This design was run with a modified .lib file in place of the original IHP SG13G2 PDK's. Gate delays, capacitances and power were changed (see the excerpt below), so these are not the results of the original IHP SG13G2. The PDK's .lef, .gds and wire RC files are unchanged.

`src/rtl/tdc_pkg.sv`:
```
// rtl/tdc_pkg.sv - shared constants, state encoding and width helper for the TDC measurement controller
package tdc_pkg;

    localparam int TAPS_PER_CARRY = 4;

    localparam logic [2:0] ST_IDLE      = 3'd0;
    localparam logic [2:0] ST_CLEAR     = 3'd1;
    localparam logic [2:0] ST_ARMED     = 3'd2;
    localparam logic [2:0] ST_WAIT_STOP = 3'd3;
    localparam logic [2:0] ST_ENCODE    = 3'd4;
    localparam logic [2:0] ST_DONE      = 3'd5;

    typedef enum logic [2:0] {
        S_IDLE      = ST_IDLE,
        S_CLEAR     = ST_CLEAR,
        S_ARMED     = ST_ARMED,
        S_WAIT_STOP = ST_WAIT_STOP,
        S_ENCODE    = ST_ENCODE,
        S_DONE      = ST_DONE
    } state_t;

    function automatic int fine_w(input int num);
        return $clog2(num + 1);
    endfunction

endpackage

```
`src/rtl/tdc_measure_ctrl_if.sv`:
```
// rtl/tdc_measure_ctrl_if.sv - result handshake between the measurement controller and readout
interface tdc_measure_ctrl_if #(
    parameter int FINE_W   = 4,
    parameter int COARSE_W = 16
);
    logic                oValid;
    logic                iReady;
    logic [FINE_W-1:0]   oStartFine;
    logic [FINE_W-1:0]   oStopFine;
    logic [COARSE_W-1:0] oCoarse;
    logic                oTimeout;

    modport master (output oValid, oStartFine, oStopFine, oCoarse, oTimeout, input iReady);
    modport slave  (input oValid, oStartFine, oStopFine, oCoarse, oTimeout, output iReady);
endinterface

```
`src/rtl/tdc_popcount_acc.sv`:
```
// rtl/tdc_popcount_acc.sv - one tap group popcount added to a running accumulator
module tdc_popcount_acc
    import tdc_pkg::*;
#(
    parameter int FINE_W = 4
) (
    input  logic                      clk,
    input  logic                      iRst,
    input  logic                      clr,
    input  logic                      en,
    input  logic [TAPS_PER_CARRY-1:0] grp,
    output logic [FINE_W-1:0]         sum
);
    logic [FINE_W-1:0] acc_q, acc_d;
    logic [2:0]        pop;

    assign pop = {2'b00, grp[0]} + {2'b00, grp[1]} + {2'b00, grp[2]} + {2'b00, grp[3]};
    // sum already includes the current group so the last group needs no extra cycle
    assign sum = acc_q + FINE_W'(pop);

    always_comb begin
        acc_d = acc_q;
        if (clr) begin
            acc_d = '0;
        end else if (en) begin
            acc_d = sum;
        end
    end

    always_ff @(posedge clk) begin
        if (iRst) begin
            acc_q <= '0;
        end else begin
            acc_q <= acc_d;
        end
    end
endmodule

```
`src/rtl/tdc_measure_ctrl.sv`:
```
// rtl/tdc_measure_ctrl.sv - sequences clear/start/stop capture on the Fine delay line and encodes tap counts
module tdc_measure_ctrl
    import tdc_pkg::*;
#(
    parameter int                  NUM        = 12,
    parameter int                  COARSE_W   = 16,
    parameter logic [COARSE_W-1:0] MAX_COARSE = 16'hFFFF,
    parameter int                  CLR_CYCLES = 2
) (
    input  logic                      clk,
    input  logic                      iRst,
    input  logic                      iArm,
    input  logic [NUM-1:0]            iFFStart,
    input  logic [NUM-1:0]            iFFStop,
    output logic                      oFineRst,
    output logic                      oStartEnable,
    output logic                      oStopEnable,
    output logic                      oBusy,
    tdc_measure_ctrl_if.master        rd
);
    localparam int FINE_W = fine_w(NUM);
    localparam int GROUPS = NUM / TAPS_PER_CARRY;
    localparam int GRP_W  = (GROUPS > 1) ? $clog2(GROUPS) : 1;
    localparam int CLR_W  = (CLR_CYCLES > 1) ? $clog2(CLR_CYCLES) : 1;
    localparam logic [GRP_W-1:0] LAST_GRP = GRP_W'(GROUPS - 1);
    localparam logic [CLR_W-1:0] LAST_CLR = CLR_W'(CLR_CYCLES - 1);

    state_t              state_q, state_d;
    logic [CLR_W-1:0]    clr_cnt_q, clr_cnt_d;
    logic [GRP_W-1:0]    grp_q, grp_d;
    logic [COARSE_W-1:0] cnt_q, cnt_d, cnt_inc;
    logic [NUM-1:0]      start_code_q, start_code_d;
    logic [NUM-1:0]      stop_code_q, stop_code_d;
    logic                fine_rst_q, fine_rst_d;
    logic                start_en_q, start_en_d;
    logic                stop_en_q, stop_en_d;
    logic                busy_q, busy_d;
    logic                valid_q, valid_d;
    logic [FINE_W-1:0]   start_fine_q, start_fine_d;
    logic [FINE_W-1:0]   stop_fine_q, stop_fine_d;
    logic [COARSE_W-1:0] coarse_q, coarse_d;
    logic                timeout_q, timeout_d;

    logic                      acc_clr, acc_en;
    logic [TAPS_PER_CARRY-1:0] start_grp, stop_grp;
    logic [FINE_W-1:0]         start_sum, stop_sum;

    always_comb begin
        start_grp = '0;
        stop_grp  = '0;
        for (int g = 0; g < GROUPS; g++) begin
            if (grp_q == GRP_W'(g)) begin
                start_grp = start_code_q[g*TAPS_PER_CARRY +: TAPS_PER_CARRY];
                stop_grp  = ~stop_code_q[g*TAPS_PER_CARRY +: TAPS_PER_CARRY];
            end
        end
    end

    tdc_popcount_acc #(.FINE_W(FINE_W)) u_start_acc (
        .clk(clk), .iRst(iRst), .clr(acc_clr), .en(acc_en), .grp(start_grp), .sum(start_sum)
    );

    tdc_popcount_acc #(.FINE_W(FINE_W)) u_stop_acc (
        .clk(clk), .iRst(iRst), .clr(acc_clr), .en(acc_en), .grp(stop_grp), .sum(stop_sum)
    );

    // the counter holds cycles already elapsed, so the stop cycle itself adds one
    assign cnt_inc = cnt_q + 1'b1;

    always_comb begin
        state_d      = state_q;
        clr_cnt_d    = clr_cnt_q;
        grp_d        = grp_q;
        cnt_d        = cnt_q;
        start_code_d = start_code_q;
        stop_code_d  = stop_code_q;
        fine_rst_d   = fine_rst_q;
        start_en_d   = start_en_q;
        stop_en_d    = stop_en_q;
        valid_d      = valid_q;
        start_fine_d = start_fine_q;
        stop_fine_d  = stop_fine_q;
        coarse_d     = coarse_q;
        timeout_d    = timeout_q;
        acc_clr      = 1'b0;
        acc_en       = 1'b0;
        case (state_q)
            S_IDLE: begin
                if (iArm) begin
                    state_d    = S_CLEAR;
                    fine_rst_d = 1'b1;
                    clr_cnt_d  = '0;
                end
            end
            S_CLEAR: begin
                if (clr_cnt_q == LAST_CLR) begin
                    state_d    = S_ARMED;
                    fine_rst_d = 1'b0;
                    start_en_d = 1'b1;
                    stop_en_d  = 1'b1;
                end else begin
                    clr_cnt_d = clr_cnt_q + 1'b1;
                end
            end
            S_ARMED: begin
                if (iFFStart[0]) begin
                    state_d      = S_WAIT_STOP;
                    start_code_d = iFFStart;
                    cnt_d        = '0;
                    start_en_d   = 1'b0;
                end
            end
            S_WAIT_STOP: begin
                if (!iFFStop[0]) begin
                    state_d     = S_ENCODE;
                    stop_code_d = iFFStop;
                    coarse_d    = cnt_inc;
                    stop_en_d   = 1'b0;
                    acc_clr     = 1'b1;
                    grp_d       = '0;
                end else if (cnt_inc == MAX_COARSE) begin
                    state_d      = S_DONE;
                    timeout_d    = 1'b1;
                    coarse_d     = MAX_COARSE;
                    start_fine_d = '0;
                    stop_fine_d  = '0;
                    stop_en_d    = 1'b0;
                    valid_d      = 1'b1;
                end else begin
                    cnt_d = cnt_inc;
                end
            end
            S_ENCODE: begin
                acc_en = 1'b1;
                if (grp_q == LAST_GRP) begin
                    state_d      = S_DONE;
                    start_fine_d = start_sum;
                    stop_fine_d  = stop_sum;
                    timeout_d    = 1'b0;
                    valid_d      = 1'b1;
                end else begin
                    grp_d = grp_q + 1'b1;
                end
            end
            S_DONE: begin
                if (rd.iReady) begin
                    state_d = S_IDLE;
                    valid_d = 1'b0;
                end
            end
            default: state_d = S_IDLE;
        endcase
        busy_d = (state_d != S_IDLE);
    end

    always_ff @(posedge clk) begin
        if (iRst) begin
            state_q      <= S_IDLE;
            clr_cnt_q    <= '0;
            grp_q        <= '0;
            cnt_q        <= '0;
            start_code_q <= '0;
            stop_code_q  <= '0;
            fine_rst_q   <= 1'b0;
            start_en_q   <= 1'b0;
            stop_en_q    <= 1'b0;
            busy_q       <= 1'b0;
            valid_q      <= 1'b0;
            start_fine_q <= '0;
            stop_fine_q  <= '0;
            coarse_q     <= '0;
            timeout_q    <= 1'b0;
        end else begin
            state_q      <= state_d;
            clr_cnt_q    <= clr_cnt_d;
            grp_q        <= grp_d;
            cnt_q        <= cnt_d;
            start_code_q <= start_code_d;
            stop_code_q  <= stop_code_d;
            fine_rst_q   <= fine_rst_d;
            start_en_q   <= start_en_d;
            stop_en_q    <= stop_en_d;
            busy_q       <= busy_d;
            valid_q      <= valid_d;
            start_fine_q <= start_fine_d;
            stop_fine_q  <= stop_fine_d;
            coarse_q     <= coarse_d;
            timeout_q    <= timeout_d;
        end
    end

    assign oFineRst      = fine_rst_q;
    assign oStartEnable  = start_en_q;
    assign oStopEnable   = stop_en_q;
    assign oBusy         = busy_q;
    assign rd.oValid     = valid_q;
    assign rd.oStartFine = start_fine_q;
    assign rd.oStopFine  = stop_fine_q;
    assign rd.oCoarse    = coarse_q;
    assign rd.oTimeout   = timeout_q;
endmodule

```
`src/flat_wrapper.sv`:
```
// flat-port wrapper written by rule: the top's interface ports become plain ports
module tdc_measure_ctrl_flat import tdc_pkg::*;
#(
    parameter int                  NUM        = 12,
    parameter int                  COARSE_W   = 16,
    parameter logic [COARSE_W-1:0] MAX_COARSE = 16'hFFFF,
    parameter int                  CLR_CYCLES = 2
)
  (clk, iRst, iArm, iFFStart, iFFStop, oFineRst, oStartEnable, oStopEnable, oBusy, rd_oValid, rd_oStartFine, rd_oStopFine, rd_oCoarse, rd_oTimeout, rd_iReady);
  tdc_measure_ctrl_if #(.FINE_W((4)), .COARSE_W(COARSE_W)) rd_i ();
  input  logic clk;
  input  logic iRst;
  input  logic iArm;
  input  logic [NUM-1:0] iFFStart;
  input  logic [NUM-1:0] iFFStop;
  output logic oFineRst;
  output logic oStartEnable;
  output logic oStopEnable;
  output logic oBusy;
  output wire logic [$bits(rd_i.oValid)-1:0] rd_oValid;
  output wire logic [$bits(rd_i.oStartFine)-1:0] rd_oStartFine;
  output wire logic [$bits(rd_i.oStopFine)-1:0] rd_oStopFine;
  output wire logic [$bits(rd_i.oCoarse)-1:0] rd_oCoarse;
  output wire logic [$bits(rd_i.oTimeout)-1:0] rd_oTimeout;
  input wire logic [$bits(rd_i.iReady)-1:0] rd_iReady;
  assign rd_oValid = rd_i.oValid;
  assign rd_oStartFine = rd_i.oStartFine;
  assign rd_oStopFine = rd_i.oStopFine;
  assign rd_oCoarse = rd_i.oCoarse;
  assign rd_oTimeout = rd_i.oTimeout;
  assign rd_i.iReady = rd_iReady;
  tdc_measure_ctrl #(.NUM(NUM), .COARSE_W(COARSE_W), .MAX_COARSE(MAX_COARSE), .CLR_CYCLES(CLR_CYCLES)) u_core (.clk(clk), .iRst(iRst), .iArm(iArm), .iFFStart(iFFStart), .iFFStop(iFFStop), .oFineRst(oFineRst), .oStartEnable(oStartEnable), .oStopEnable(oStopEnable), .oBusy(oBusy), .rd(rd_i));
endmodule
```
`config.mk`:
```
export PLATFORM = ihp-sg13g2
export DESIGN_NAME = tdc_measure_ctrl_flat
export DESIGN_NICKNAME = d
export VERILOG_FILES = /design/src/rtl/tdc_pkg.sv /design/src/rtl/tdc_measure_ctrl_if.sv /design/src/rtl/tdc_popcount_acc.sv /design/src/rtl/tdc_measure_ctrl.sv /design/src/flat_wrapper.sv
export SDC_FILE = /design/constraint.sdc
export NUM_CORES = 1
export LEC_CHECK = 0
export ABC_AREA = 1
export BUFFER_PORTS_ARGS = -buffer_cell sg13g2_buf_2
export CORE_ASPECT_RATIO = 0.6
export CORE_MARGIN = 35
export CORE_UTILIZATION = 63
export CTS_CLUSTER_SIZE = 4
export DETAILED_ROUTE_END_ITERATION = 7
export LIB_FILES = /design/modified/sg13g2_stdcell_typ_1p20V_25C.lib
export PLACE_DENSITY = 0.88
export SETUP_SLACK_MARGIN = 0.2
export SLEW_MARGIN = 20
export SYNTH_ARGS = -nofsm -noshare
export SYNTH_HDL_FRONTEND = slang
export SYNTH_HIERARCHICAL = 1
export SYNTH_SLANG_ARGS = --single-unit
```
`constraint.sdc`:
```
create_clock -name clk -period 2.1 [get_ports clk]
set_input_delay 0.21 -clock clk [delete_from_list [all_inputs] [get_ports clk]]
set_output_delay 0.21 -clock clk [all_outputs]
set_load 0.1 [all_outputs]
```
`ihp-sg13g2_excerpts/config.mk`:
```
# From ihp-sg13g2/config.mk (excerpt)
# A value set with ?= is a default, which the design's own settings replace.
export DONT_USE_CELLS += \
sg13g2_lgcp_1 \
sg13g2_sighold \
sg13g2_slgcp_1 \
sg13g2_dfrbp_2
export IO_PLACER_V ?= Metal2
export IO_PLACER_H ?= Metal3
export CORE_MARGIN ?= 17.5
export PLACE_DENSITY ?= 0.65
export MIN_ROUTING_LAYER    ?= Metal2
export MAX_ROUTING_LAYER    ?= Metal5
```
`ihp-sg13g2_excerpts/tech.lef`:
```
# From ihp-sg13g2/lef/sg13g2_tech.lef (excerpt)
LAYER Metal2
  TYPE ROUTING ;
  DIRECTION VERTICAL ;
  PITCH 0.48 ;
  WIDTH 0.20 ;
END Metal2
LAYER Metal3
  TYPE ROUTING ;
  DIRECTION HORIZONTAL ;
  PITCH 0.42 ;
  WIDTH 0.20 ;
END Metal3
LAYER Metal4
  TYPE ROUTING ;
  DIRECTION VERTICAL ;
  PITCH 0.48 ;
  WIDTH 0.20 ;
END Metal4
LAYER Metal5
  TYPE ROUTING ;
  DIRECTION HORIZONTAL ;
  PITCH 0.42 ;
  WIDTH 0.20 ;
END Metal5
# From ihp-sg13g2/lef/sg13g2_stdcell.lef (excerpt)
SITE CoreSite
  CLASS CORE ;
  SIZE 0.48 BY 3.78 ;
END CoreSite
```
`ihp-sg13g2_excerpts/setRC.tcl`:
```
# From ihp-sg13g2/setRC.tcl (excerpt)
# kohm/um and pF/um, for estimates until the routed wires are extracted.
set_layer_rc -layer Metal2 -resistance 2.53519E-03 -capacitance 1.69121E-04
set_layer_rc -layer Metal3 -resistance 1.54329E-03 -capacitance 1.82832E-04
set_layer_rc -layer Metal4 -resistance 6.31424E-04 -capacitance 1.66454E-04
set_layer_rc -layer Metal5 -resistance 6.84051E-04 -capacitance 8.57431E-05
set_wire_rc -signal -resistance 2.07259E-03 -capacitance 1.73072E-04
set_wire_rc -clock -resistance 2.48603E-03 -capacitance 1.44812E-04
```
`ihp-sg13g2_excerpts/modified/cells.lib`:
```
/* Modified .lib (not the original IHP SG13G2 values) */
/* An excerpt, not the whole library; the values are the modified ones that the flow read. It holds,
   for a selection of cell families, the type with the most instances after synthesis of the first
   run. It also covers part of the worst setup path after synthesis of the first run. Some of that
   path's arcs have their delay table, with only the index points near the path's slews and loads.
   The other tables are samples, cut to their first index points. Other cells, attributes and tables
   are omitted. */
/* /design/modified/sg13g2_stdcell_typ_1p20V_25C.lib (modified) */
library (sg13g2_stdcell_typ_1p20V_25C) {
  delay_model : table_lookup;
  capacitive_load_unit (1,pf);
  leakage_power_unit : "1pW";
  time_unit : "1ns";
  voltage_unit : "1V";
  nom_voltage : 1.2;
  power_lut_template (POWER_7x7ds1) {
    variable_1 : input_transition_time;
    variable_2 : total_output_net_capacitance;
  }
  lu_table_template (TIMING_DELAY_7x7ds1) {
    variable_1 : input_net_transition;
    variable_2 : total_output_net_capacitance;
  }
  power_lut_template (passive_POWER_7x1ds1) {
    variable_1 : input_transition_time;
  }
  cell (sg13g2_a21oi_1) {
    area : 9.072;
    cell_leakage_power : 101.885;
    pin (Y) {
      direction : "output";
      function : "!((A1*A2)+B1)";
      internal_power () {
        related_pin : "B1";
        rise_power (POWER_7x7ds1) {
          index_1 ("0.0186, 0.0966, 0.174");
          index_2 ("0.001, 0.0234, 0.039");
          values ( \
            "0.00182997, 0.00219508, 0.0021614", \
            "0.00178146, 0.00199201, 0.0020312", \
            "0.00190712, 0.00192954, 0.0019781" \
          );
        }
      }
    }
    pin (A1) {
      direction : "input";
      capacitance : 0.00280295;
    }
    pin (A2) {
      direction : "input";
      capacitance : 0.00283603;
    }
    pin (B1) {
      direction : "input";
      capacitance : 0.00267681;
    }
  }
  cell (sg13g2_a21oi_2) {
    area : 14.5152;
    pin (Y) {
      direction : "output";
      function : "!((A1*A2)+B1)";
      timing () {
        related_pin : "A1";
        timing_sense : negative_unate;
        timing_type : combinational;
        cell_rise (TIMING_DELAY_7x7ds1) {
          index_1 ("0.0186, 0.0966");
          index_2 ("0.001, 0.0468, 0.078");
          values ( \
            "0.0226253, 0.0946156, 0.142571", \
            "0.0356679, 0.111773, 0.159973" \
          );
        }
      }
    }
    pin (A1) {
      direction : "input";
      capacitance : 0.00540613;
    }
    pin (A2) {
      direction : "input";
      capacitance : 0.00565466;
    }
    pin (B1) {
      direction : "input";
      capacitance : 0.0052453;
    }
  }
  cell (sg13g2_and2_1) {
    area : 9.072;
    cell_leakage_power : 129.353;
    pin (X) {
      direction : "output";
      function : "(A*B)";
      timing () {
        related_pin : "A";
        timing_sense : positive_unate;
        timing_type : combinational;
        cell_rise (TIMING_DELAY_7x7ds1) {
          index_1 ("0.0186, 0.0966, 0.174");
          index_2 ("0.001, 0.0234, 0.039");
          values ( \
            "0.0450823, 0.0918558, 0.121574", \
            "0.0669713, 0.114407, 0.144073", \
            "0.0813355, 0.129333, 0.159153" \
          );
        }
      }
    }
    pin (A) {
      direction : "input";
      capacitance : 0.00231373;
    }
    pin (B) {
      direction : "input";
      capacitance : 0.00230787;
    }
  }
  cell (sg13g2_buf_1) {
    area : 7.2576;
    cell_leakage_power : 63.9839;
    pin (X) {
      direction : "output";
      function : "A";
    }
    pin (A) {
      direction : "input";
      capacitance : 0.00271607;
    }
  }
  cell (sg13g2_buf_8) {
    area : 23.5872;
    pin (X) {
      direction : "output";
      function : "A";
      timing () {
        related_pin : "A";
        timing_sense : positive_unate;
        timing_type : combinational;
        cell_rise (TIMING_DELAY_7x7ds1) {
          index_1 ("0.0186, 0.0966");
          index_2 ("0.001, 0.1872");
          values ( \
            "0.0335222, 0.0772266", \
            "0.0562071, 0.100617" \
          );
        }
      }
    }
    pin (A) {
      direction : "input";
      capacitance : 0.0102789;
    }
  }
  cell (sg13g2_dfrbpq_1) {
    area : 48.9888;
    cell_leakage_power : 347.151;
    pin (Q) {
      direction : "output";
      function : "IQ";
      timing () {
        related_pin : "CLK";
        timing_sense : non_unate;
        timing_type : rising_edge;
        cell_rise (TIMING_DELAY_7x7ds1) {
          index_1 ("0.0186, 0.0966");
          index_2 ("0.001, 0.0234, 0.039");
          values ( \
            "0.090661, 0.128502, 0.153626", \
            "0.112452, 0.150627, 0.175818" \
          );
        }
      }
    }
    pin (CLK) {
      direction : "input";
      capacitance : 0.00312974;
      internal_power () {
        rise_power (passive_POWER_7x1ds1) {
          index_1 ("0.0186, 0.0966");
          values ( \
            "0.0079537, 0.00767556" \
          );
        }
      }
    }
    pin (D) {
      direction : "input";
      capacitance : 0.00160417;
    }
    pin (RESET_B) {
      direction : "input";
      capacitance : 0.00574793;
    }
    ff (IQ,IQN) {
      clear : "RESET_B'";
      clocked_on : "CLK";
      next_state : "D";
    }
  }
  cell (sg13g2_inv_1) {
    area : 5.4432;
    cell_leakage_power : 56.7029;
    pin (Y) {
      direction : "output";
      function : "!(A)";
      timing () {
        related_pin : "A";
        timing_sense : negative_unate;
        timing_type : combinational;
        cell_rise (TIMING_DELAY_7x7ds1) {
          index_1 ("0.0186, 0.0966, 0.174");
          index_2 ("0.001, 0.0234, 0.039");
          values ( \
            "0.0164518, 0.0679175, 0.10251", \
            "0.0318667, 0.101903, 0.137874", \
            "0.0395674, 0.128824, 0.16899" \
          );
        }
      }
    }
    pin (A) {
      direction : "input";
      capacitance : 0.00355564;
    }
  }
  cell (sg13g2_nand2_1) {
    area : 7.2576;
    cell_leakage_power : 78.8082;
    pin (Y) {
      direction : "output";
      function : "!(A*B)";
      timing () {
        related_pin : "A";
        timing_sense : negative_unate;
        timing_type : combinational;
        cell_rise (TIMING_DELAY_7x7ds1) {
          index_1 ("0.0186, 0.0966");
          index_2 ("0.001, 0.0234");
          values ( \
            "0.0136308, 0.0521162", \
            "0.0262234, 0.0777078" \
          );
        }
      }
      internal_power () {
        related_pin : "B";
        rise_power (POWER_7x7ds1) {
          index_1 ("0.0186, 0.0966, 0.174");
          index_2 ("0.001, 0.0234, 0.039");
          values ( \
            "0.00128516, 0.00138236, 0.0013661", \
            "0.00118465, 0.00129268, 0.0012961", \
            "0.0012613, 0.00125205, 0.0012765" \
          );
        }
      }
    }
    pin (A) {
      direction : "input";
      capacitance : 0.00277049;
    }
    pin (B) {
      direction : "input";
      capacitance : 0.002859;
    }
  }
  cell (sg13g2_nand2_2) {
    area : 10.8864;
    pin (Y) {
      direction : "output";
      function : "!(A*B)";
      timing () {
        related_pin : "A";
        timing_sense : negative_unate;
        timing_type : combinational;
        cell_rise (TIMING_DELAY_7x7ds1) {
          index_1 ("0.0186, 0.0966");
          index_2 ("0.001, 0.0468");
          values ( \
            "0.0122669, 0.0520159", \
            "0.0233831, 0.0776112" \
          );
        }
      }
    }
    pin (A) {
      direction : "input";
      capacitance : 0.00536796;
    }
    pin (B) {
      direction : "input";
      capacitance : 0.0054846;
    }
  }
  cell (sg13g2_nor2_1) {
    area : 7.2576;
    cell_leakage_power : 81.265;
    pin (Y) {
      direction : "output";
      function : "!(A+B)";
    }
    pin (A) {
      direction : "input";
      capacitance : 0.00316231;
    }
    pin (B) {
      direction : "input";
      capacitance : 0.00303582;
    }
  }
  cell (sg13g2_nor2_2) {
    area : 10.8864;
    pin (Y) {
      direction : "output";
      function : "!(A+B)";
      timing () {
        related_pin : "A";
        timing_sense : negative_unate;
        timing_type : combinational;
        cell_rise (TIMING_DELAY_7x7ds1) {
          index_1 ("0.0186, 0.0966");
          index_2 ("0.001, 0.0234");
          values ( \
            "0.0299399, 0.0807143", \
            "0.0476734, 0.104042" \
          );
        }
      }
    }
    pin (A) {
      direction : "input";
      capacitance : 0.00603545;
    }
    pin (B) {
      direction : "input";
      capacitance : 0.00582849;
    }
  }
  cell (sg13g2_nor2b_2) {
    area : 12.7008;
    pin (Y) {
      direction : "output";
      function : "!(A+!B_N)";
      timing () {
        related_pin : "A";
        timing_sense : negative_unate;
        timing_type : combinational;
        cell_rise (TIMING_DELAY_7x7ds1) {
          index_1 ("0.0966, 0.174");
          index_2 ("0.001, 0.0468");
          values ( \
            "0.038992, 0.153705", \
            "0.0468944, 0.179225" \
          );
        }
      }
    }
    pin (A) {
      direction : "input";
      capacitance : 0.00589852;
    }
    pin (B_N) {
      direction : "input";
      capacitance : 0.00278769;
    }
  }
  cell (sg13g2_o21ai_1) {
    area : 9.072;
    cell_leakage_power : 136.771;
    pin (Y) {
      direction : "output";
      function : "!((A1+A2)*B1)";
      timing () {
        related_pin : "A1";
        timing_sense : negative_unate;
        timing_type : combinational;
        cell_rise (TIMING_DELAY_7x7ds1) {
          index_1 ("0.0186, 0.0966, 0.174");
          index_2 ("0.001, 0.0234, 0.039");
          values ( \
            "0.0675099, 0.225863, 0.334294", \
            "0.0963018, 0.258592, 0.367309", \
            "0.115023, 0.286603, 0.395717" \
          );
        }
      }
    }
    pin (A1) {
      direction : "input";
      capacitance : 0.00313554;
    }
    pin (A2) {
      direction : "input";
      capacitance : 0.00310676;
    }
    pin (B1) {
      direction : "input";
      capacitance : 0.00298496;
    }
  }
  cell (sg13g2_or2_1) {
    area : 9.072;
    cell_leakage_power : 74.6817;
    pin (X) {
      direction : "output";
      function : "(A+B)";
      timing () {
        related_pin : "A";
        timing_sense : positive_unate;
        timing_type : combinational;
        cell_rise (TIMING_DELAY_7x7ds1) {
          index_1 ("0.0186, 0.0966");
          index_2 ("0.001, 0.0234, 0.039");
          values ( \
            "0.0349474, 0.0758514, 0.10278", \
            "0.0579888, 0.0992174, 0.126179" \
          );
        }
      }
    }
    pin (A) {
      direction : "input";
      capacitance : 0.00224656;
    }
    pin (B) {
      direction : "input";
      capacitance : 0.00209038;
    }
  }
  cell (sg13g2_tiehi) {
    area : 7.2576;
    cell_leakage_power : 50.5175;
    pin (L_HI) {
      direction : "output";
      function : "1";
    }
  }
  cell (sg13g2_xnor2_1) {
    area : 14.5152;
    cell_leakage_power : 138.285;
    pin (Y) {
      direction : "output";
      function : "!(A^B)";
      timing () {
        related_pin : "A";
        timing_sense : non_unate;
        timing_type : combinational;
        cell_rise (TIMING_DELAY_7x7ds1) {
          index_1 ("0.0186, 0.0966, 0.174");
          index_2 ("0.001, 0.0234");
          values ( \
            "0.0446048, 0.15286", \
            "0.067189, 0.179238", \
            "0.0812187, 0.202021" \
          );
        }
      }
    }
    pin (A) {
      direction : "input";
      capacitance : 0.00455365;
    }
    pin (B) {
      direction : "input";
      capacitance : 0.00412153;
    }
  }
}
```
# results with the modified .lib
## After elaboration in Yosys (flattened, before gate mapping)

Cells that the tools add are included.

| storage, ports and cells | value |
|---|---|
| register bits | 83 |
| latch bits | 0 |
| memory bits (writable) | 0 |
| bits in read-only memories | 0 |
| input bits | 28 |
| output and inout bits | 30 |
| logic and storage cells | 124 |
| memories kept | 0 |

| cells by class | value |
|---|---|
| add/sub/neg operators | 11 |
| multipliers | 0 |
| div/mod/pow operators | 0 |
| order comparisons | 0 |
| equality and inequality tests | 20 |
| shifts and indexed selects | 0 |
| muxes and demuxes | 51 |
| bitwise gates (word level) | 4 |
| reductions and logical operators | 21 |

Operators with widths:

| cell | count |
|---|---|
| $mux W16 | 5 |
| $mux W4 | 10 |
| $pmux W16 S2 | 1 |
| $mux W3 | 7 |
| $pmux W3 S6 | 1 |
| $add A16 B1 Y16 const B | 1 |
| $eq A16 B16 Y1 const B | 1 |
| $mux W1 | 16 |
| $pmux W4 S2 | 2 |
| $ne A2 B2 Y1 const B | 7 |
| $add A3 B1 Y3 | 4 |
| $not A4 Y4 | 3 |
| $reduce_and A3 Y1 | 4 |
| $pmux W1 S2 | 5 |
| $reduce_bool A2 Y1 | 5 |
| $add A4 B3 Y4 | 2 |
| $ne A2 B1 Y1 const B | 4 |
| $reduce_and A2 Y1 | 4 |
| $reduce_and A4 Y1 | 2 |
| $eq A3 B2 Y1 const B | 2 |
| $eq A3 B3 Y1 const B | 2 |
| $reduce_bool A3 Y1 | 2 |
| $reduce_and A5 Y1 | 1 |
| $add A1 B1 Y2 | 2 |
| other kinds (13) | 14 |

## Depth between registers and ports, before layout

Gate-level depths: netlist of the first run.

| depth | value |
|---|---|
| depth in word-level cells | 10 |
| gate-level depth with buffers | 21 |
| depth with buffers taken out | 21 |

## Cells and area by module

The synthesis of the first run kept the hierarchy.

Modules (own cells, without submodules):

| module | instances | cells an instance | area an instance (um2) | sequential area each (um2) |
|---|---|---|---|---|
| tdc_measure_ctrl | 1 | 462 | 6916.5 | 3674.2 |
| tdc_popcount_acc | 2 | 58 | 676.8 | 196.0 |

## Least setup slack after synthesis of the first run

Ideal clock, no wire load.

| timing | value |
|---|---|
| path type | register -> register |
| start | register u_core.cnt_q[1] |
| end | register u_core.cnt_q[12] |
| library setup time | 0.068 ns |
| arrival time | 0.924 ns |
| slack | 1.108 ns |
| stages on the path, launching flop included | 16 |
| buffers on the path | 1 |
| clock period less this slack | 0.992 ns |
| cells stage by stage | dfrbpq_1 > nand2_2 > nor2_2 > nand4_1 > nor3_2 > nand4_1 > nor2b_2 > nand4_1 > nand2_1 > nand2_2 > nand2_2 > nand2_2 > nand2_2 > buf_8 > nand2_2 > a21oi_2 |

| between the ends | value |
|---|---|
| longest elaborated chain between the ends | 4 |

RTL lines:

| item | RTL line | RTL |
|---|---|---|
| start: declaration | tdc_measure_ctrl.sv:31 | `logic [COARSE_W-1:0] cnt_q, cnt_d, cnt_inc;` |
| start signal: assignment | tdc_measure_ctrl.sv:177 | `cnt_q <= cnt_d;` |
| $add A16 B1 Y16 * | tdc_measure_ctrl.sv:68 | `assign cnt_inc = cnt_q + 1'b1;` |
| $eq A16 B16 Y1 or $mux W16 (tied branches) | tdc_measure_ctrl.sv:121 | `end else if (cnt_inc == MAX_COARSE) begin` |
| $ne A2 B2 Y1 (no source line) or $mux W16 (tied branches) | -- |  |
| $reduce_and A4 Y1 (no source line) or $pmux W16 S2 (tied branches) | -- |  |

Mark *: on every way between the ends. The rest lies on a longest branch, timed or not. The select of a mux whose other input is x is not followed.
A chain may end at the register's enable or synchronous reset.

## Worst setup path after layout of the first run

| timing | value |
|---|---|
| start | register u_core.cnt_q[1] |
| end | register u_core.cnt_q[14] |

Same word-level chain as after synthesis.

## The excerpt's cells in the synthesized netlist of the first run

Instances and area:

| cell | count | area (um2) |
|---|---|---|
| nand2_1 | 87 | 631.4 |
| dfrbpq_1 | 83 | 4066.1 |
| inv_1 | 81 | 440.9 |
| a21oi_1 | 72 | 653.2 |
| o21ai_1 | 40 | 362.9 |
| nand2_2 | 34 | 370.1 |
| nor2_1 | 32 | 232.2 |
| buf_1 | 16 | 116.1 |
| a21oi_2 | 14 | 203.2 |
| xnor2_1 | 6 | 87.1 |
| nor2b_2 | 3 | 38.1 |
| tiehi | 3 | 21.8 |
| and2_1 | 2 | 18.1 |
| buf_8 | 1 | 23.6 |
| nor2_2 | 1 | 10.9 |
| or2_1 | 1 | 9.1 |
| types not in the excerpt (10) | 102 | 985.2 |
| total | 578 | 8270.0 |

## Worst setup path after synthesis of the first run, arc by arc

Ideal clock, no wire load.

| start of the path | value |
|---|---|
| path type | register -> register |
| clock arrival at the launching flip-flop | 0.0000 ns |

Arcs:

| cell | pins | edges | slew at the input (ns) | output load (pF) | cell delay (ns) | arrival at the output (ns) |
|---|---|---|---|---|---|---|
| dfrbpq_1 | CLK to Q | rise to rise | 0.0000 | 0.0188 | 0.1154 | 0.1154 |
| nand2_2 | B to Y | rise to fall | 0.0496 | 0.0102 | 0.0384 | 0.1538 |
| nor2_2 | A to Y | fall to rise | 0.0287 | 0.0092 | 0.0512 | 0.2050 |
| nand4_1 | A to Y | rise to fall | 0.0432 | 0.0154 | 0.1093 | 0.3143 |
| nor3_2 | C to Y | fall to rise | 0.1214 | 0.0118 | 0.0956 | 0.4100 |
| nand4_1 | A to Y | rise to fall | 0.0933 | 0.0126 | 0.1069 | 0.5168 |
| nor2b_2 | A to Y | fall to rise | 0.1062 | 0.0056 | 0.0517 | 0.5685 |
| nand4_1 | A to Y | rise to fall | 0.0433 | 0.0056 | 0.0614 | 0.6299 |
| nand2_1 | A to Y | fall to rise | 0.0608 | 0.0084 | 0.0355 | 0.6655 |
| nand2_2 | A to Y | rise to fall | 0.0310 | 0.0115 | 0.0330 | 0.6984 |
| nand2_2 | A to Y | fall to rise | 0.0293 | 0.0111 | 0.0230 | 0.7214 |
| nand2_2 | A to Y | rise to fall | 0.0250 | 0.0298 | 0.0564 | 0.7778 |
| nand2_2 | A to Y | fall to rise | 0.0597 | 0.0273 | 0.0454 | 0.8231 |
| buf_8 | A to X | rise to rise | 0.0442 | 0.0546 | 0.0536 | 0.8767 |
| nand2_2 | A to Y | rise to fall | 0.0247 | 0.0055 | 0.0236 | 0.9003 |
| a21oi_2 | A1 to Y | fall to rise | 0.0195 | 0.0016 | 0.0237 | 0.9240 |

| at the end point | value |
|---|---|
| arrival time | 0.9240 ns |
| required time | 2.0323 ns |
| slack | 1.1082 ns |

# results with the modified .lib
==> results of run 1 <==
worst reg2reg max path: stages (launching register included):
cell,delay [ns]
dfrbpq_1,0.13
nand2_2,0.05
nor2_2,0.06
nand4_1,0.14
nor2_1,0.10
nand4_1,0.08
nor2_1,0.08
nand2_1,0.04
nand2b_1,0.02
nand2_1,0.05
nor2_1,0.06
nand2_2,0.05
nand2_2,0.03
nand2_2,0.04
nand2_2,0.04
buf_1,0.09
buf_1,0.12
nand2_1,0.05
a21oi_1,0.04
logic make-up after synthesis:
logic type | after synthesis | synth area share, %
simple gates | 246 | 25.6
flops | 83 | 49.2
other cells | 3 | 0.263
compound gates | 129 | 15.2
buf+inv | 105 | 7.63
xor+xnor | 12 | 2.11
metal layers:
layer   GRT usage (%)  vias up  routed length (microns)
Metal3           12.6      203                     9040
Metal4          0.146        7                      850
Metal1              -     2185                        -
Metal5              0        -                       24
Metal2           15.9     1957                     8960
registers in the layout, summed over array words and instances (netlist names), 3 cells and up:
register,count
u_core/cnt_q,16
u_core/stop_code_q,11
u_core/rd.oStopFine,4
u_core/state_q,3
u_core/rd.oCoarse,16
u_core/start_code_q,12
u_core/u_stop_acc/acc_q,4
u_core/rd.oStartFine,4
u_core/u_start_acc/acc_q,4
cell type report:
class / instances / area (sq um)
clock buffers: 30 / 867
fillers: 457 / 1990
tie cells: 83 / 602
inverters: 88 / 492
flip-flops and latches: 83 / 4070
multi-input cells: 387 / 3550
repair buffers: 86 / 728
cell usage in the layout, fill, tap and decap left out, drive strengths merged:
cell type  instances
tiehi             83
nor3               6
buf              116
and2               2
nand4             10
or2                1
nor2              33
xor2               6
nand3             32
a21oi             86
o21ai             40
nor4               2
dfrbpq            83
a21o               3
nand2            121
xnor2              6
nand2b            30
nor2b              9
inv               88
final timing paths:
check                                                     startpoint                                    to  slack (ns)  depth (start not counted)
worst max-delay path                    u_core/cnt_q[1]$_SDFFE_PP0P_         u_core/cnt_q[14]$_SDFFE_PP0P_        0.74                         18
worst min-delay path                                      iFFStop[2]    u_core/stop_code_q[2]$_SDFFE_PP0P_        0.12                          3
worst max register to register          u_core/cnt_q[1]$_SDFFE_PP0P_         u_core/cnt_q[14]$_SDFFE_PP0P_        0.74                         18
worst min register to register  u_core/rd.oStartFine[3]$_SDFFE_PP0P_  u_core/rd.oStartFine[3]$_SDFFE_PP0P_        0.16                          2
through the flow:
step / cell area, sq um / std cells / hold slack, ns / util [%] / total power, W
detailed placement: 9440 / 727 / 0.162 / 76.8 / 0.00172
finish: 10300 / 757 / 0.124 / 83.8 / 0.00342
global placement: 9440 / 727 / 0.158 / 76.8 / 0.00172
global route: 10300 / 757 / 0.116 / 83.8 / 0.00350
floorplan: 8850 / 658 / 0.157 / - / 0.00168
CTS: 10300 / 757 / 0.114 / 83.8 / 0.00343
power groups by stage:
stage / registers, W / clock network, W / logic, W
final: 0.00157 / 0.00169 / 0.000153
after global routing: 0.00157 / 0.00177 / 0.000167
after CTS: 0.00157 / 0.00171 / 0.000147
after detailed placement: 0.00158 / 0 / 0.000145
after global placement: 0.00158 / 0 / 0.000141
after floorplan: 0.00160 / 0 / 0.0000729
==> out/qor.txt, run 1 <==
Via/cell ratio: 5.75
Pint: 0.00270 W
CTS Buf Count: 17
Mean Syn Cell Area: 14.3 sq um
Final Hold Vio Count: 0
Die ar.: 0.0346 sq mm
Yosys Warn Count: 6
Site row count: 22
Top-area cell type share of the netlist area: 49.2%
Gate power share: 4.5%
Library cells used by synthesis: 26
Post-synthesis cell count: 578
GRT Residual Overflow: 0
Dominant synthesized flop cell: dfrbpq_1
Die width: 218 microns
Top delay family on crit path: simple AND/OR/NAND/NOR gates
Worst-margin pin slew: 0.320 ns
Die Span Y: 159 microns
Crit path required time: 2.21 ns
Sw power: 0.000715 W
Top post-synthesis cells by count: nand2_1, dfrbpq_1, inv_1
Worst-path fanout max: 7
Crit path buf inv count: 2
H-tree levels: 4
Max_cap viols: 0
Initial Utilization: 67.3%
DRC: 0
Final Slew Violations: 0
Layout Nets: 774
Crit-path cells: nand2_2 -> nor2_2 -> nand4_1 -> nor2_1 -> nand4_1 -> nor2_1 -> nand2_1 -> nand2b_1 -> nand2_1 -> nor2_1 -> nand2_2 -> nand2_2 -> nand2_2 -> nand2_2 -> buf_1 -> buf_1 -> nand2_1 -> a21oi_1
Crit start category: flop
Slowest Stage Delay on Critical Path: 0.14 ns
Routed Antenna Nets: 0
Count leader, synth: nand2_1
Fin crit period: 1.36 ns
Max-fanout violation count: 1
Share of cells above drive strength 1: 19.4%
TritonCTS clock tree: done
Period utilisation layout: 64.6%
Worst skew pair latency: 0.18 ns
Setup Buffers After CTS: 0
First-pass GRT wire length: 28400 microns
Max VDD drop: 7.14 mV
Antenna violations before repair: 0
1st-iter DRT viols: 340
Reg clk slew, reported paths: 0.02 ns
Routability cong.: 0.515
Area grow syn2layout: 24.6%
Status: complete, but fails checks
Top cells by area in the synthesized netlist: dfrbpq_1, a21oi_1, nand2_1
Worst path arrival time: 1.46 ns
Overall routing resource usage: 7.09%
Drt wl/cell: 24.9 microns
Pre-CTS WS: 0.821 ns
CTS Hold Bufs: 0
Syn Std Cell Area: 0.00827 sq mm
Switching part of the total: 20.9%
IO Count: 58
Largest net degree at the start of global routing: 17
Crit path capture type: flop
Failing checks: fanout limit
Critical path class: reg -> reg
Pwr per Cell Area: 331 mW/mm^2
Post-CTS sizing: 0
Slew headroom: 87.2%
Tapcell count: 0
CTS Root Cell: buf_8
Setup_tns: 0 ns
Diode count: 0
Register area share after synthesis: 49.2%
Worst clock skew: 0.00538 ns
Reg power frac: 46.0%
Peak Freq: 737 MHz
HPWL after detailed placement: 14600 microns
# setup viols final: 0
Vias in the first global route: 4338
Pre-antenna DRT Iters: 5
Core ar.: 0.0123 sq mm
HP Class: in -> reg
Worst path slowest cell: nand4_1
Final worst slack: 0.743 ns
# clock sinks: 83
Clock Path Buffers: 2
Pleak: 155 nW
Drt total wl: 18900 microns
Most frequent CP cell: nand2_2
Clk network pwr share: 49.5%
Yosys top cell by area: dfrbpq_1
RSZ-0062 raised after global routing: no
Via count: 4352
#FFs+latches synth: 83
Port buffer count: 57
Note: power is estimated with default switching activity, not from simulation.
==> run 2, diff against run 1 <==
--- a/config.mk
+++ b/config.mk
@@ -9,11 +9,11 @@
 export BUFFER_PORTS_ARGS = -buffer_cell sg13g2_buf_2
 export CORE_ASPECT_RATIO = 0.6
 export CORE_MARGIN = 35
-export CORE_UTILIZATION = 63
+export CORE_UTILIZATION = 58
 export CTS_CLUSTER_SIZE = 4
 export DETAILED_ROUTE_END_ITERATION = 7
 export LIB_FILES = /design/modified/sg13g2_stdcell_typ_1p20V_25C.lib
-export PLACE_DENSITY = 0.88
+export PLACE_DENSITY = 0.81
 export SETUP_SLACK_MARGIN = 0.2
 export SLEW_MARGIN = 20
 export SYNTH_ARGS = -nofsm -noshare
==> constraint.sdc (replaced) <==
create_clock -name clk -period 1.35 [get_ports clk]
set_input_delay 0.135 -clock clk [delete_from_list [all_inputs] [get_ports clk]]
set_output_delay 0.135 -clock clk [all_outputs]
set_load 0.1 [all_outputs]
# results with the modified .lib
==> out/qor.txt, run 2 (synthesis results as in run 1) <==
R2R setup slack: 0.17 ns (-0.57 ns)
CTS Hold Bufs: 0 (unchanged)
Core ar.: 0.0134 sq mm (+9.0%)
Failing checks: fanout limit
# setup viols final: 0 (unchanged)
Crit path capture type: flop
Worst clock skew: 0.00358 ns (-0.00180 ns)
Worst path slowest cell: dfrbpq_2
Antenna violations before repair: 0 (unchanged)
Fill cells: 540 (+18%)
Worst path arrival time: 1.29 ns (-0.17 ns)
HP Class: in -> reg
Peak Freq: 851 MHz (+15%)
Fin crit period: 1.18 ns (-0.182 ns)
Sw power: 0.00109 W (+52%)
Routability cong.: 0.518 (+0.72%)
Die width: 224 microns (+2.9%)
DR WL Metal4: 933 microns (+9.8%)
Area grow syn2layout: 30.6%
Critical path class: reg -> reg
Via/cell ratio: 5.60 (-2.6%)
Drt total wl: 18900 microns (+0.17%)
Port buffer count: 57 (unchanged)
IO Count: 58 (unchanged)
Overall routing resource usage: 6.59% (-0.50 points)
Final Slew Violations: 0 (unchanged)
Pwr per Cell Area: 490 mW/mm^2 (+48%)
Via count: 4452 (+2.3%)
Slowest Stage Delay on Critical Path: 0.11 ns (-0.03 ns)
Crit path required time: 1.46 ns (-0.75 ns)
Layout Nets: 812 (+4.9%)
Die Span Y: 162 microns (+2.4%)
Pre-antenna DRT Iters: 5 (unchanged)
CTS Buf Count: 17 (unchanged)
Max_cap viols: 0 (unchanged)
First-pass GRT wire length: 28100 microns (-0.99%)
Switching part of the total: 20.6% (-0.37 points)
CTS Root Cell: buf_8
Total chip power: 0.00529 W (+55%)
Slew headroom: 91.0% (+3.8 points)
# clock sinks: 83 (unchanged)
TritonCTS clock tree: done
HPWL after detailed placement: 14300 microns (-2.0%)
Max-fanout violation count: 1 (unchanged)
H-tree levels: 4 (unchanged)
Status: complete, but fails checks
Tapcell count: 0 (unchanged)
Metal3 WL post-DR: 9080 microns (+0.41%)
Routed Antenna Nets: 0 (unchanged)
Vias in the first global route: 4394 (+1.3%)
Crit-path cells: nand2_2 -> nor2_2 -> nand4_1 -> buf_2 -> nor2_1 -> nand4_1 -> buf_1 -> nor2_2 -> nand4_1 -> nand2_1 -> nand2_2 -> nand2_2 -> nand2_2 -> nand2_2 -> buf_4 -> nand3_1 -> a21oi_2
Crit start category: flop
Multi-input gate area: 0.00369 sq mm (+3.9%)
Most frequent CP cell: nand2_2
Site row count: 23 (+4.5%)
Clock Path Buffers: 2 (unchanged)
Reg clk slew, reported paths: 0.02 ns (about the same)
Commonest non-fill, non-tap cells in the layout: tiehi, inv_1, dfrbpq_1
Setup_tns: 0 ns (unchanged)
Worst skew pair latency: 0.18 ns (about the same)
Worst-path fanout max: 8 (+1)
Register area: 0.00407 sq mm (+0.18%)
Diode count: 0 (unchanged)
RSZ-0062 raised after global routing: yes
Pint: 0.00421 W (+56%)
Commonest non-fill, non-tap cell in the layout: tiehi
Reg power frac: 46.2% (+0.2 points)
Largest net degree at the start of global routing: 17 (unchanged)
Pleak: 189 nW (+22%)
Clk network pwr share: 49.2% (-0.3 points)
Max VDD drop: 13.3 mV (+87%)
Final Hold Vio Count: 0 (unchanged)
Gate power share: 4.6% (about the same)
Die ar.: 0.0364 sq mm (+5.3%)
Metal2 Wirelength: 8810 microns (-1.7%)
Worst-margin pin slew: 0.226 ns (-0.0942 ns)
1st-iter DRT viols: 377 (+11%)
Drt wl/cell: 23.8 microns (-4.6%)
GRT Residual Overflow: 0 (unchanged)
Initial Utilization: 61.7% (-5.5 points)
Share of cells above drive strength 1: 24.4% (+5.0 points)
DRC: 0 (unchanged)
Period utilisation layout: 87.1% (+22 points)
run 2: power groups by stage:
stage	Sequential [W]	Clock, W	Combinational, W
3_3_place_gp	0.00245	0	0.000220
3_5_place_dp	0.00246	0	0.000228
2_1_floorplan	0.00249	0	0.000113
4_1_cts	0.00244	0.00263	0.000229
5_1_grt	0.00245	0.00273	0.000269
6_report	0.00244	0.00261	0.000244
run 2: path summary, 6_finish.rpt:
kind,from,endpoint,depth (start not counted)
setup / recovery,u_core/cnt_q[0]$_SDFFE_PP0P_,u_core/cnt_q[0]$_SDFFE_PP0P_,17
hold / removal,iFFStart[9],u_core/start_code_q[9]$_SDFFE_PP0P_,3
setup reg to reg,u_core/cnt_q[0]$_SDFFE_PP0P_,u_core/cnt_q[0]$_SDFFE_PP0P_,17
hold reg to reg,u_core/rd.oStopFine[1]$_SDFFE_PP0P_,u_core/rd.oStopFine[1]$_SDFFE_PP0P_,2
run 2: final cells by class:
class                           instances  share of cell area, %
Clock buffer                           30                   8.03
Inverter                               88                   4.55
Multi-Input combinational cell        387                   34.2
Sequential cell                        83                   37.7
Tie cell                               83                   5.58
Timing Repair Buffer                  124                   9.99
run 2: stage by stage:
stage	setup slack, ns	utilization, %	hold slack (ns)	instance area [sq um]	std cells
floorplan	0.358	-	0.157	8850	658
global placement	0.223	70.7	0.158	9480	732
detailed placement	0.130	70.7	0.159	9480	732
CTS	0.212	77.6	0.0401	10400	767
global route	0.0997	80.7	0.0415	10800	795
finish	0.175	80.7	0.0535	10800	795
run 2: layer usage:
layer	track usage (%)	vias to the layer above	share of wire (%)
Metal4	0.0238	8	4.9
Metal2	14.4	1972	47
Metal3	12.1	212	48
Metal1	-	2260	-
Metal5	0	-	0.45
run 2: timing repair:
item | in CTS | in global routing
resized for setup | 2 | 47
setup endpoints to repair | 39 | 45
pin swaps | 1 | 9
setup buffers | 5 | 28
cloned | 0 | 0
run 2: critical path: cells and delay by family (launching register included):
family	cells	cell delay, ns
compound gates	1	0.04
flops	1	0.11
simple gates	13	0.75
buf+inv	3	0.20
